--- src/rtl/shift_pkg.sv ---
// Shared types for the multi-cycle shift sequencer (shift_seq) and its step shifter.
// Optional RV64 word forms are enabled in shift_seq by defining SHIFT_WORD_OPS_EN.
package shift_pkg;

  typedef enum logic [1:0] {
    SHIFT_SLL  = 2'b00,
    SHIFT_SRL  = 2'b01,
    SHIFT_SRA  = 2'b10,
    SHIFT_RSVD = 2'b11
  } shift_op_t;

  typedef enum logic [1:0] {
    IDLE = 2'b00,
    BUSY = 2'b01,
    DONE = 2'b10
  } shift_state_t;

  function automatic logic op_is_right(input shift_op_t op);
    return (op == SHIFT_SRL) || (op == SHIFT_SRA);
  endfunction

endpackage

--- src/rtl/shift_step.sv ---
// Combinational single-cycle shifter: moves data by 0..STEP positions in either
// direction, built as a chain of power-of-two mux2 stages.
module shift_step #(
  parameter int N    = 64,
  parameter int STEP = 8
) (
  input  logic [N-1:0]             data,
  input  logic [$clog2(STEP):0]    amount,
  input  logic                     dir,
  input  logic                     fill,
  output logic [N-1:0]             result
);

  localparam int SW = $clog2(STEP) + 1;

  logic [SW:0][N-1:0] stage;

  assign stage[0] = data;

  // Stage gi shifts by 2**gi when amount bit gi is set; dir=1 shifts right.
  generate
    for (genvar gi = 0; gi < SW; gi++) begin : g_stage
      localparam int S = 1 << gi;
      logic [N-1:0] shl;
      logic [N-1:0] shr;
      assign shl = {stage[gi][N-1-S:0], {S{fill}}};
      assign shr = {{S{fill}}, stage[gi][N-1:S]};
      assign stage[gi+1] = amount[gi] ? (dir ? shr : shl) : stage[gi];
    end
  endgenerate

  assign result = stage[SW];

endmodule

--- src/rtl/shift_seq.sv ---
// Multi-cycle SLL/SRL/SRA sequencer applying up to STEP positions per cycle.
// Define SHIFT_WORD_OPS_EN to add the RV64 SLLW/SRLW/SRAW forms via the word input.
module shift_seq
  import shift_pkg::*;
#(
  parameter int N    = 64,
  parameter int STEP = 8
) (
  input  logic                  clk,
  input  logic                  rst,
  input  logic                  start_valid,
  output logic                  start_ready,
  input  logic [1:0]            op,
  input  logic                  word,
  input  logic [$clog2(N)-1:0]  shift_amount,
  input  logic [N-1:0]          dataIn,
  output logic                  result_valid,
  input  logic                  result_ready,
  output logic [N-1:0]          dataOut,
  output logic                  busy
);

  localparam int AW = $clog2(N);
  localparam int SW = $clog2(STEP) + 1;

  shift_state_t   state_reg;
  shift_op_t      op_reg;
  logic [N-1:0]   work_reg;
  logic [AW-1:0]  remaining_reg;

  logic [AW-1:0]  eff_amount;
  logic [N-1:0]   pre_data;
  logic [N-1:0]   accept_result;
  logic [N-1:0]   final_result;
  logic [SW-1:0]  step;
  logic [N-1:0]   step_out;
  logic           step_fill;
  logic           step_dir;

`ifdef SHIFT_WORD_OPS_EN
  logic word_reg;

  function automatic logic [N-1:0] sext32(input logic [N-1:0] v);
    return {{(N-32){v[31]}}, v[31:0]};
  endfunction
`else
  logic unused_word;
  assign unused_word = word;
`endif

  // Operand conditioning at accept time; word forms mask the amount and narrow the operand.
  always_comb begin
    eff_amount    = shift_amount;
    pre_data      = dataIn;
`ifdef SHIFT_WORD_OPS_EN
    if (word) begin
      eff_amount = {{(AW-5){1'b0}}, shift_amount[4:0]};
      case (op)
        2'b01:   pre_data = {{(N-32){1'b0}}, dataIn[31:0]};
        2'b10:   pre_data = {{(N-32){dataIn[31]}}, dataIn[31:0]};
        default: pre_data = dataIn;
      endcase
    end
`endif
    accept_result = pre_data;
`ifdef SHIFT_WORD_OPS_EN
    if (word) begin
      accept_result = sext32(pre_data);
    end
`endif
  end

  always_comb begin
    if (remaining_reg >= AW'(STEP)) begin
      step = SW'(STEP);
    end else begin
      step = remaining_reg[SW-1:0];
    end
  end

  assign step_dir  = op_is_right(op_reg);
  assign step_fill = (op_reg == SHIFT_SRA) & work_reg[N-1];

  shift_step #(
    .N    (N),
    .STEP (STEP)
  ) u_step (
    .data   (work_reg),
    .amount (step),
    .dir    (step_dir),
    .fill   (step_fill),
    .result (step_out)
  );

  always_comb begin
    final_result = step_out;
`ifdef SHIFT_WORD_OPS_EN
    if (word_reg) begin
      final_result = sext32(step_out);
    end
`endif
  end

  always_ff @(posedge clk or posedge rst) begin
    if (rst) begin
      state_reg     <= IDLE;
      op_reg        <= SHIFT_SLL;
      work_reg      <= '0;
      remaining_reg <= '0;
      dataOut       <= '0;
      result_valid  <= 1'b0;
      busy          <= 1'b0;
      start_ready   <= 1'b1;
`ifdef SHIFT_WORD_OPS_EN
      word_reg      <= 1'b0;
`endif
    end else begin
      case (state_reg)
        IDLE: begin
          if (start_valid && start_ready) begin
            op_reg      <= shift_op_t'(op);
            work_reg    <= pre_data;
            start_ready <= 1'b0;
            busy        <= 1'b1;
`ifdef SHIFT_WORD_OPS_EN
            word_reg    <= word;
`endif
            // Nothing to shift: the operand goes straight to the result register.
            if ((eff_amount == '0) || (op == 2'b11)) begin
              remaining_reg <= '0;
              dataOut       <= accept_result;
              result_valid  <= 1'b1;
              state_reg     <= DONE;
            end else begin
              remaining_reg <= eff_amount;
              state_reg     <= BUSY;
            end
          end
        end

        BUSY: begin
          work_reg      <= step_out;
          remaining_reg <= remaining_reg - AW'(step);
          if (remaining_reg == AW'(step)) begin
            dataOut      <= final_result;
            result_valid <= 1'b1;
            state_reg    <= DONE;
          end
        end

        DONE: begin
          if (result_ready) begin
            result_valid <= 1'b0;
            busy         <= 1'b0;
            start_ready  <= 1'b1;
            state_reg    <= IDLE;
          end
        end

        default: begin
          state_reg    <= IDLE;
          result_valid <= 1'b0;
          busy         <= 1'b0;
          start_ready  <= 1'b1;
        end
      endcase
    end
  end

endmodule

--- config.mk ---
export PLATFORM = ihp-sg13g2
export DESIGN_NAME = shift_seq
export DESIGN_NICKNAME = d
export VERILOG_FILES = /design/src/rtl/shift_pkg.sv /design/src/rtl/shift_step.sv /design/src/rtl/shift_seq.sv
export SDC_FILE = /design/constraint.sdc
export NUM_CORES = 1
export LEC_CHECK = 0
export BUFFER_PORTS_ARGS = -buffer_cell sg13g2_buf_2
export CAP_MARGIN = 20
export CORE_ASPECT_RATIO = 1.2
export CORE_MARGIN = 17
export CORE_UTILIZATION = 37
export CTS_BUF_LIST = sg13g2_buf_4
export DETAILED_ROUTE_END_ITERATION = 8
export GPL_TIMING_DRIVEN = 0
export SYNTH_ARGS = -nofsm -noshare
export SYNTH_HDL_FRONTEND = slang
export SYNTH_SLANG_ARGS = --single-unit
--- constraint.sdc ---
create_clock -name clk -period 3.7 [get_ports clk]
set_clock_uncertainty 0.15 [all_clocks]
set_input_delay 0.185 -clock clk [delete_from_list [all_inputs] [get_ports clk]]
set_output_delay 0.185 -clock clk [all_outputs]
set_load 0.02 [all_outputs]
# == Word-level counts from Yosys, hierarchy flattened ==
# Index checks and enable logic that the tools add are counted.
# word_totals
ff_bits,141
out_inout_bits,67
elab_cells,67
in_bits,77
# classes
muxes,33
eq_ne,10
n_addsub,1
bitwise_logic,2
reduce_logical,12
magnitude_cmp,1
# ops
cell,count
$mux 64,12
$pmux 64 s2,2
$mux 6,2
$pmux 6 s2,1
$pmux 1 s3,3
$mux 2,4
$ne 2x2->1 const B,4
$reduce_and 4->1,2
$mux 1,7
$eq 2x2->1 const B,3
$eq 6x4->1,1
$ge 6x4->1 const B,1
$logic_not 6->1,1
$pmux 2 s3,1
$reduce_and 3->1,2
$sub 6x4->6,1
$eq 2x1->1 const B,2
$mux 4,1
$reduce_and 2->1,2
$logic_not 2->1,1
$logic_or 1x1->1,2
$reduce_bool 2->1,1
$and 1x1->1,1
$logic_and 1x1->1,1
$not 1->1,1

# == Depth between registers and ports, before layout ==
# Gate-level depths: netlist of the first run.
# depth
word_depth,12
ltp_mapped,14
depth_no_buf,8

# == Modules after synthesis ==
# From an unflattened synthesis of the first run, not the netlist that was laid out.
# unflattened
cells_unflattened,1577
area_unflattened_um2,24044.6
# by_module_without_submodules
mod,cells_per_inst,area_each_um2,seq_area_each_um2,instances
shift_step,1155,12759.2,0.0,1
shift_seq,422,11285.3,6907.4,1

# == Worst setup path before layout of the first run ==
# Ideal clock, no wire load.
# synth_timing
path_type,register to register
start,register op_reg[1]
end,register work_reg[50]
setup_time_ns,0.126
synth_period_minus_slack_ns,1.770
t_required_ns,3.424
path_buffers,4
slack_ns,1.930
path_stages_with_launch,13
t_arrival_ns,1.493
cell_sequence,dfrbpq_1 > buf_8 > xor2_1 > buf_8 > buf_16 > buf_8 > mux2_2 > mux4_1 > and2_1 > nor4_1 > nand4_1 > o21ai_1 > o21ai_1
# synth_via
elab_chain_len,11
elab_cells_between_ends,13
classes_between,2 x eq/ne; 9 x mux; 1 x bitwise; 1 x reduce/logical
# synth_lines
item,line,source
start: declaration,shift_seq.sv:27,shift_op_t op_reg;
start signal: assignment,shift_seq.sv:121,op_reg <= shift_op_t'(op);
$eq 2x1->1 or $eq 2x2->1 (tied branches),"shift_pkg.sv:19, shift_seq.sv:82",
$logic_or 1x1->1,shift_pkg.sv:19,return (op == SHIFT_SRL) || (op == SHIFT_SRA);
$mux 64 (7 in series),shift_step.sv:28,assign stage[gi+1] = amount[gi] ? (dir ? shr : shl) : stage[gi];
$mux 64 *,shift_step.sv:28,
$pmux 64 s2 *,shift_seq.sv:118,case (state_reg)
end signal: assignment,shift_seq.sv:122,work_reg <= pre_data;
end signal: assignment,shift_seq.sv:142,work_reg <= step_out;
end: declaration,shift_seq.sv:28,logic [N-1:0] work_reg;
# Mark *: on every way between the ends. The rest lies on a longest branch, timed or not.
# A chain may end at the register's enable or synchronous reset.

# == Worst setup path after layout of the first run ==
# layout_timing
start,register remaining_reg[3]
end,register dataOut[21]
# layout_via
elab_chain_len,11
elab_cells_between_ends,14
classes_between,1 x order compare; 2 x eq/ne; 10 x mux; 1 x reduce/logical
# layout_lines
item,line,source
start: declaration,shift_seq.sv:29,logic [AW-1:0] remaining_reg;
start signal: assignment,shift_seq.sv:135,remaining_reg <= eff_amount;
start signal: assignment,shift_seq.sv:143,remaining_reg <= remaining_reg - AW'(step);
$ge 6x4->1,shift_seq.sv:74,if (remaining_reg >= AW'(STEP)) begin
$mux 4,shift_seq.sv:74,
$mux 64 (7 in series),shift_step.sv:28,
$mux 64,shift_seq.sv:144,if (remaining_reg == AW'(step)) begin
$pmux 64 s2,shift_seq.sv:118,
end signal: assignment,shift_seq.sv:131,dataOut <= accept_result;
end signal: assignment,shift_seq.sv:145,dataOut <= final_result;
end: declaration,shift_seq.sv:19,"output logic [N-1:0] dataOut,"
# Several ways; a longest one is shown, not always the timed one. The select of a mux whose other input is x is not followed.

==> results of run 1 <==
layout by cell type (no fill, tap or decap), types with 2 or more instances in the layout:
cell type / n
buf_1: 334
o21ai_1: 245
buf_2: 239
nand2_1: 197
a21oi_1: 191
mux2_1: 149
dfrbpq_1: 141
nor2_1: 121
nand3_1: 107
a22oi_1: 98
a221oi_1: 98
buf_4: 96
inv_1: 90
nor3_1: 62
dlygate4sd3_1: 62
a21o_1: 42
buf_8: 38
nand2b_1: 24
nand4_1: 24
or2_1: 24
mux4_1: 22
and2_1: 20
nor2b_1: 15
or3_1: 13
nor4_1: 12
and3_1: 12
nor2_2: 11
nand3b_1: 10
nor3_2: 6
or4_1: 5
nand2_2: 4
buf_16: 4
nor4_2: 4
mux2_2: 3
and4_1: 2
cell families (layout without fill, tap and decap cells):
family	Yosys count	count (layout)
xor gates and xnor gates	2	2
and+or+nand+nor	674	674
muxes	174	174
DFF	141	141
AOI/OAI and AO/OA	675	675
buffers and inverters	362	864
final cells by class:
cell class | count | area share, %
clock inverters | 13 | 0.221
clock buffers | 49 | 2.22
inverters | 78 | 1.33
flip-flops and latches | 141 | 21.6
repair buffers | 440 | 12.7
multi-input cells | 1525 | 51.6
plain buffers | 284 | 10.3
layer usage:
layer / wire [µm] / up-vias / global-route usage [%]
Metal5: 14000 / - / 2.84
Metal1: - / 8444 / -
Metal4: 33300 / 1536 / 13.3
Metal3: 51600 / 2902 / 28.1
Metal2: 44800 / 9807 / 35.8
worst max-delay path, cell delays in order, from the launching register on:
cell and delay (ns):
dfrbpq_1 0.20, buf_8 0.09, nor3_2 0.11, buf_8 0.09, buf_1 0.20, buf_8 0.14, buf_1 0.22, buf_8 0.16
buf_2 0.19, buf_4 0.18, buf_2 0.22, buf_4 0.18, buf_2 0.19, buf_2 0.17, buf_2 0.22, buf_2 0.16
buf_2 0.21, nand4_1 0.31, nand3_1 0.17, a22oi_1 0.08
power breakdown:
part	switching (mW)	total, mW	internal [mW]
logic	0.0701	0.141	0.0704
registers	0	2.02	2.02
clock network	0.453	0.950	0.495
total	0.523	3.11	2.58
per-stage QoR:
stage               power [mW]  TNS [ns]  cells
global route              3.18         0   2530
CTS                       3.10         0   2529
detailed placement        2.14    -49.12   2402
global placement          2.15    -31.43   2170
finish                    3.11     -1.34   2530
floorplan                 2.09         0   2028
repair_timing:
item / 4_1_cts / 5_1_grt
setup buffers: 3 / 1
hold buffers: 62 / 0
gates cloned: 0 / 0
gates resized for setup: 20 / 7
pin swaps: 6 / 4
endpoints found under the hold margin: 114 / 0
endpoints found under the setup margin: 117 / 67
final timing paths:
path	to	start	cells past startpoint	slack, ns
setup / recovery	dataOut[21]	remaining_reg[3]	19	-0.14
hold / removal	work_reg[41]	dataIn[41]	4	0.03
setup reg to reg	dataOut[21]	remaining_reg[3]	19	-0.14
hold reg to reg	dataOut[52]	dataOut[52]	2	0.13
max in group asynchronous	dataOut[45]	rst	6	2.33
min in group asynchronous	work_reg[27]	rst	3	0.29
==> results.md, run 1 <==
* Startpoint types: flip-flop
* Port Buf Inserts at 142
* DRC at 221
* Max Transition Viols Final at 0
* Final antenna-violating net count at 0
* Synth area leader: dfrbpq_1
* Critical Path RT at 3.83 ns
* Die area at 0.0930 mm²
* Worst VDD drop at 2.12 mV
* Via Count at 22700
* Diode count at 0
* XOR/XNOR Fraction of Synth Area at 0.107%
* Compound-Gate Fraction of Synth Area at 25.8%
* Initial antenna violation count at 0
* Top cell type's share of synthesized area at 25.5%
* Vias in the first global route at 20500
* Die Height at 331 µm
* Simple-gate share of the synthesized area at 21.7%
* Pin count of the biggest net entering global routing at 17
* Relative slew slack at 68.4%
* Unrepaired setup endpoints after global routing: false
* Register Area at 0.00691 mm²
* Util after Layout at 44.6%
* CTS H-tree lvls at 5
* Clock transition at path regs at 0.04 ns
* Tcrit/Tclk final at 104%
* Max-cap violation count at 0
* Fin crit period at 3.84 ns
* Chip Width at 281 µm
* Vias per cell at 8.97
* Ratio of cells with drive above 1 in the final layout at 16.1%
* Fillers at 4549
* Outcome: complete, but fails checks
* DR WL/cell at 56.8 µm
* Clock Latency Late Sink at 0.44 ns
* Synth Cell Area at 0.0271 mm²
* Worst Tran Pin Value at 0.792 ns
* Worst Path Max Fanout at 8
* Root buffer cell: buf_4
* # setup viols final at 28
* DP Wirelength at 116000 µm
* Initial Util at 37.8%
* PD cells at 97.1 mW/mm²
* CTS max path bufs at 3
* Sink Count at 141
* Drt pass-1 iters at 9
* Commonest cells in the netlist: 245 x o21ai_1, 198 x nand2_1, 191 x a21oi_1
* Crit. End Element: flip-flop
* RD Place Congestion at 0.793
* Worst hold margin at 0.0274 ns
* Footprint of the multi-input gates at 0.0165 mm²
* Max-fanout violation count at 1
* Final hold vios at 0
* Critical path class: flip-flop to flip-flop
* Core ar. at 0.0718 mm²
* Fmax at 261 MHz
* First-pass GRT wire length at 190000 µm
* Syn Nets at 2105
* Worst EP arrival at 3.97 ns
* Synth Area per Inst at 13.4 µm²
* Top_reg_cell synth: dfrbpq_1
* Leak at 2650 nW
* DP Area at 0.0301 mm²
* Failing checks: DRC, fanout limit, setup timing
* P&R area growth vs syn at 17.9%
* Ports at 144
* Fin area at 0.0320 mm²
* DRT iter0 DRCs at 4928
* Cts bufs inserted at 49
* GRT overflow at 0
* Tapcells at 0
* All-Layer GR Usage at 19.5%
* Sequential area share after synthesis at 25.5%
* Hold Path Class: input pin to flip-flop
* Mux contribution to synthesized area at 13.3%
* Flops & latches, synth at 141
* Largest family of logic cells by synthesized area: compound AO/OA/AOI/OAI gates
* Synth warn at 1
* Top-count cell post-synth: o21ai_1
* Synth cell types at 39
* NumNets Final at 2596
* TritonCTS clock tree: built
* Synth top area cells: dfrbpq_1 25%, mux2_1 10%, o21ai_1 8.2%
* Mapped Cells at 2028
* Drt total wl at 144000 µm
* # rows at 77
* Setup ws final at -0.138 ns
* Placement Setup Slack at -0.864 ns
Power figures use the tool's default switching activity.
==> run 2, diff against run 1 <==
--- a/config.mk
+++ b/config.mk
@@ -13,6 +13,8 @@
 export CTS_BUF_LIST = sg13g2_buf_4
 export DETAILED_ROUTE_END_ITERATION = 8
 export GPL_TIMING_DRIVEN = 0
+export REMOVE_ABC_BUFFERS = 1
+export SETUP_SLACK_MARGIN = 0.5
 export SYNTH_ARGS = -nofsm -noshare
 export SYNTH_HDL_FRONTEND = slang
 export SYNTH_SLANG_ARGS = --single-unit
==> constraint.sdc (replaced) <==
create_clock -name clk -period 3.7 [get_ports clk]
set_clock_uncertainty 0.15 [all_clocks]
set_input_delay 0.185 -clock clk [delete_from_list [all_inputs] [get_ports clk]]
set_output_delay 0.185 -clock clk [all_outputs]
set_load 0.05 [all_outputs]
==> run 2 against run 1 <==
Combinational power decreased by 3%. Core utilization decreased by 3.1 points. Cell count decreased by 6.2%. Clock-buffer cell count unchanged. Setup slack improved by 0.68 ns. The run ends with fanout limit unresolved. Fmax increased by 21%. Die area unchanged. Critical path depth decreased by 3. Largest cell class unchanged. Worst hold slack improved by 0.039 ns.
==> results.md, run 2 (same netlist as run 1, synthesis figures left out) <==
* Outcome: complete, but fails checks
* Failing checks: fanout limit
* Pin count of the biggest net entering global routing at 17
* Most frequent CP cell: buf_1
* TritonCTS clock tree: built
* Die Height at 331 µm
* Slowest CP cell: a22oi_1
* Critical path class: flip-flop to flip-flop
* Sequential power share at 65.3%
* Max-cap violation count at 0
* Ratio of cells with drive above 1 in the final layout at 10.4%
* DRC at 0
* Clock transition at path regs at 0.04 ns
* Final antenna-violating net count at 0
* Worst Path Max Fanout at 8
* Worst VDD drop at 5.59 mV
* Max Transition Viols Final at 0
* Sink Count at 141
* Max-fanout violation count at 1
* Ports at 144
* Die area at 0.0930 mm²
* P&R area growth vs syn at 9.66%
* Core ar. at 0.0718 mm²
* Worst Tran Pin Value at 0.813 ns
* NumNets Final at 2440
* CTS H-tree lvls at 5
* Sw Ratio at 16.2%
* Vias per cell at 7.97
* Vias in the first global route at 18400
* Chip Width at 281 µm
* Placed insts at 2228
* Critical Path RT at 3.86 ns
* Cts bufs inserted at 49
* Fillers at 4607
* CP max stage delay at 0.26 ns
* Via Count at 18900
* Diode count at 0
* Worst EP arrival at 3.32 ns
* DP Wirelength at 79500 µm
* Port Buf Inserts at 142
* Crit. End Element: flip-flop
* All-Layer GR Usage at 13.9%
* # rows at 77
* Post-Layout Cell Count at 2374
* Combinational power share at 4.4%
* Root buffer cell: buf_4
* First-pass GRT wire length at 145000 µm
* GRT overflow at 0
* DRT iter0 DRCs at 2285
* Hold Path Class: input pin to flip-flop
* Commonest non-fill, non-tap cell in the layout: buf_1
* Switching power at 0.500 mW
* Leak at 2750 nW
* Clock Latency Late Sink at 0.44 ns
* Fin crit period at 3.16 ns
* Register Area at 0.00691 mm²
* Drt total wl at 100000 µm
* Startpoint types: flip-flop
* # setup viols final at 0
* RD Place Congestion at 0.522
* CTS max path bufs at 3
* Final hold vios at 0
* Drt pass-1 iters at 5
* Clk pwr share at 30.3%
* DR WL/cell at 42.3 µm
* Total power at 3.09 mW
* Pint at 2.59 mW
* Initial antenna violation count at 0
* Footprint of the multi-input gates at 0.0165 mm²
* Tapcells at 0
* Crit path cell chain: buf_1, buf_1, inv_2, buf_2, buf_2, buf_2, nor2_2, buf_1, buf_1, buf_1, a21o_1, a21oi_1, a22oi_1, nand2b_2, a221oi_1, o21ai_1
* Fmax at 316 MHz
* Tcrit/Tclk final at 85.5%
* Most frequent cells in the layout: 327 x buf_1, 245 x o21ai_1, 198 x nand2_1, 191 x a21oi_1, 164 x buf_2
* PD cells at 104 mW/mm²
* Unrepaired setup endpoints after global routing: false
* Relative slew slack at 67.6%
* Initial Util at 37.8%
[run 2: changes by cell type in the layout (fill, tap and decap cells not counted)]
cell,previous run,this run
buf_2,239,164
buf_4,96,50
buf_8,38,0
dlygate4sd3_1,62,76
buf_1,334,327
buf_16,4,0
nor2_1,121,119
nor2_2,11,13
nand2_1,197,198
nand2_2,4,3
[run 2: metrics by stage]
stage	cell area [µm²]	hold slack (ns)	util, %	setup WS [ns]	TNS, ns
6_report	29800	0.0661	41.4	0.538	0
3_5_place_dp	27600	0.125	38.5	0.330	0
5_1_grt	29800	0.00262	41.4	0.506	0
3_3_place_gp	25100	0.123	35.0	-9.10	-980.18
4_1_cts	29600	0.00000866	41.3	0.516	0
2_1_floorplan	23800	0.134	-	-4.68	-478.36
[run 2: per-layer routing]
layer / vias to the layer above / global-route usage, % / routed length [µm]
Metal4: 268 / 4.69 / 17400
Metal3: 1973 / 21.1 / 41900
Metal2: 8554 / 30.7 / 38000
Metal5: - / 0.855 / 3080
Metal1: 8135 / - / -
[run 2: layout make-up]
cell class	instances	area share, %
multi-input cells	1525	55.5
clock buffers	49	2.39
flip-flops and latches	141	23.2
inverters	78	1.43
clock inverters	13	0.238
repair buffers	568	17.2
[run 2: repair_timing]
item | in CTS | in global routing
endpoints found under the hold margin | 133 | 3
setup endpoints to repair | 25 | 103
pin swaps | 1 | 4
setup buffers | 1 | 7
gates resized for setup | 6 | 16
gates cloned | 0 | 0
hold buffers | 74 | 2
[run 2: path summary, 6_finish.rpt]
kind | from | endpoint | slack [ns] | cells past startpoint
hold / removal | dataIn[63] | dataOut[63] | 0.07 | 4
setup reg to reg | remaining_reg[0] | dataOut[23] | 0.54 | 16
hold reg to reg | dataOut[22] | dataOut[22] | 0.13 | 2
min in group asynchronous | rst | work_reg[26] | 0.20 | 4
setup / recovery | remaining_reg[0] | dataOut[23] | 0.54 | 16
max in group asynchronous | rst | dataOut[54] | 2.56 | 6
[run 2: worst max-delay path, delay by kind of cell (launching register included)]
family,cells,cell delay [ns]
DFF,1,0.25
buffers and inverters,9,1.53
and+or+nand+nor,2,0.24
AOI/OAI and AO/OA,5,0.87
[run 2: power by group through the flow]
stage / logic, mW / registers (mW) / clock network [mW]
after floorplan: 0.0343 / 2.05 / 0
after CTS: 0.138 / 2.02 / 0.944
after global routing: 0.149 / 2.02 / 1.03
after global placement: 0.0800 / 2.06 / 0
after detailed placement: 0.0899 / 2.04 / 0
final: 0.137 / 2.02 / 0.936
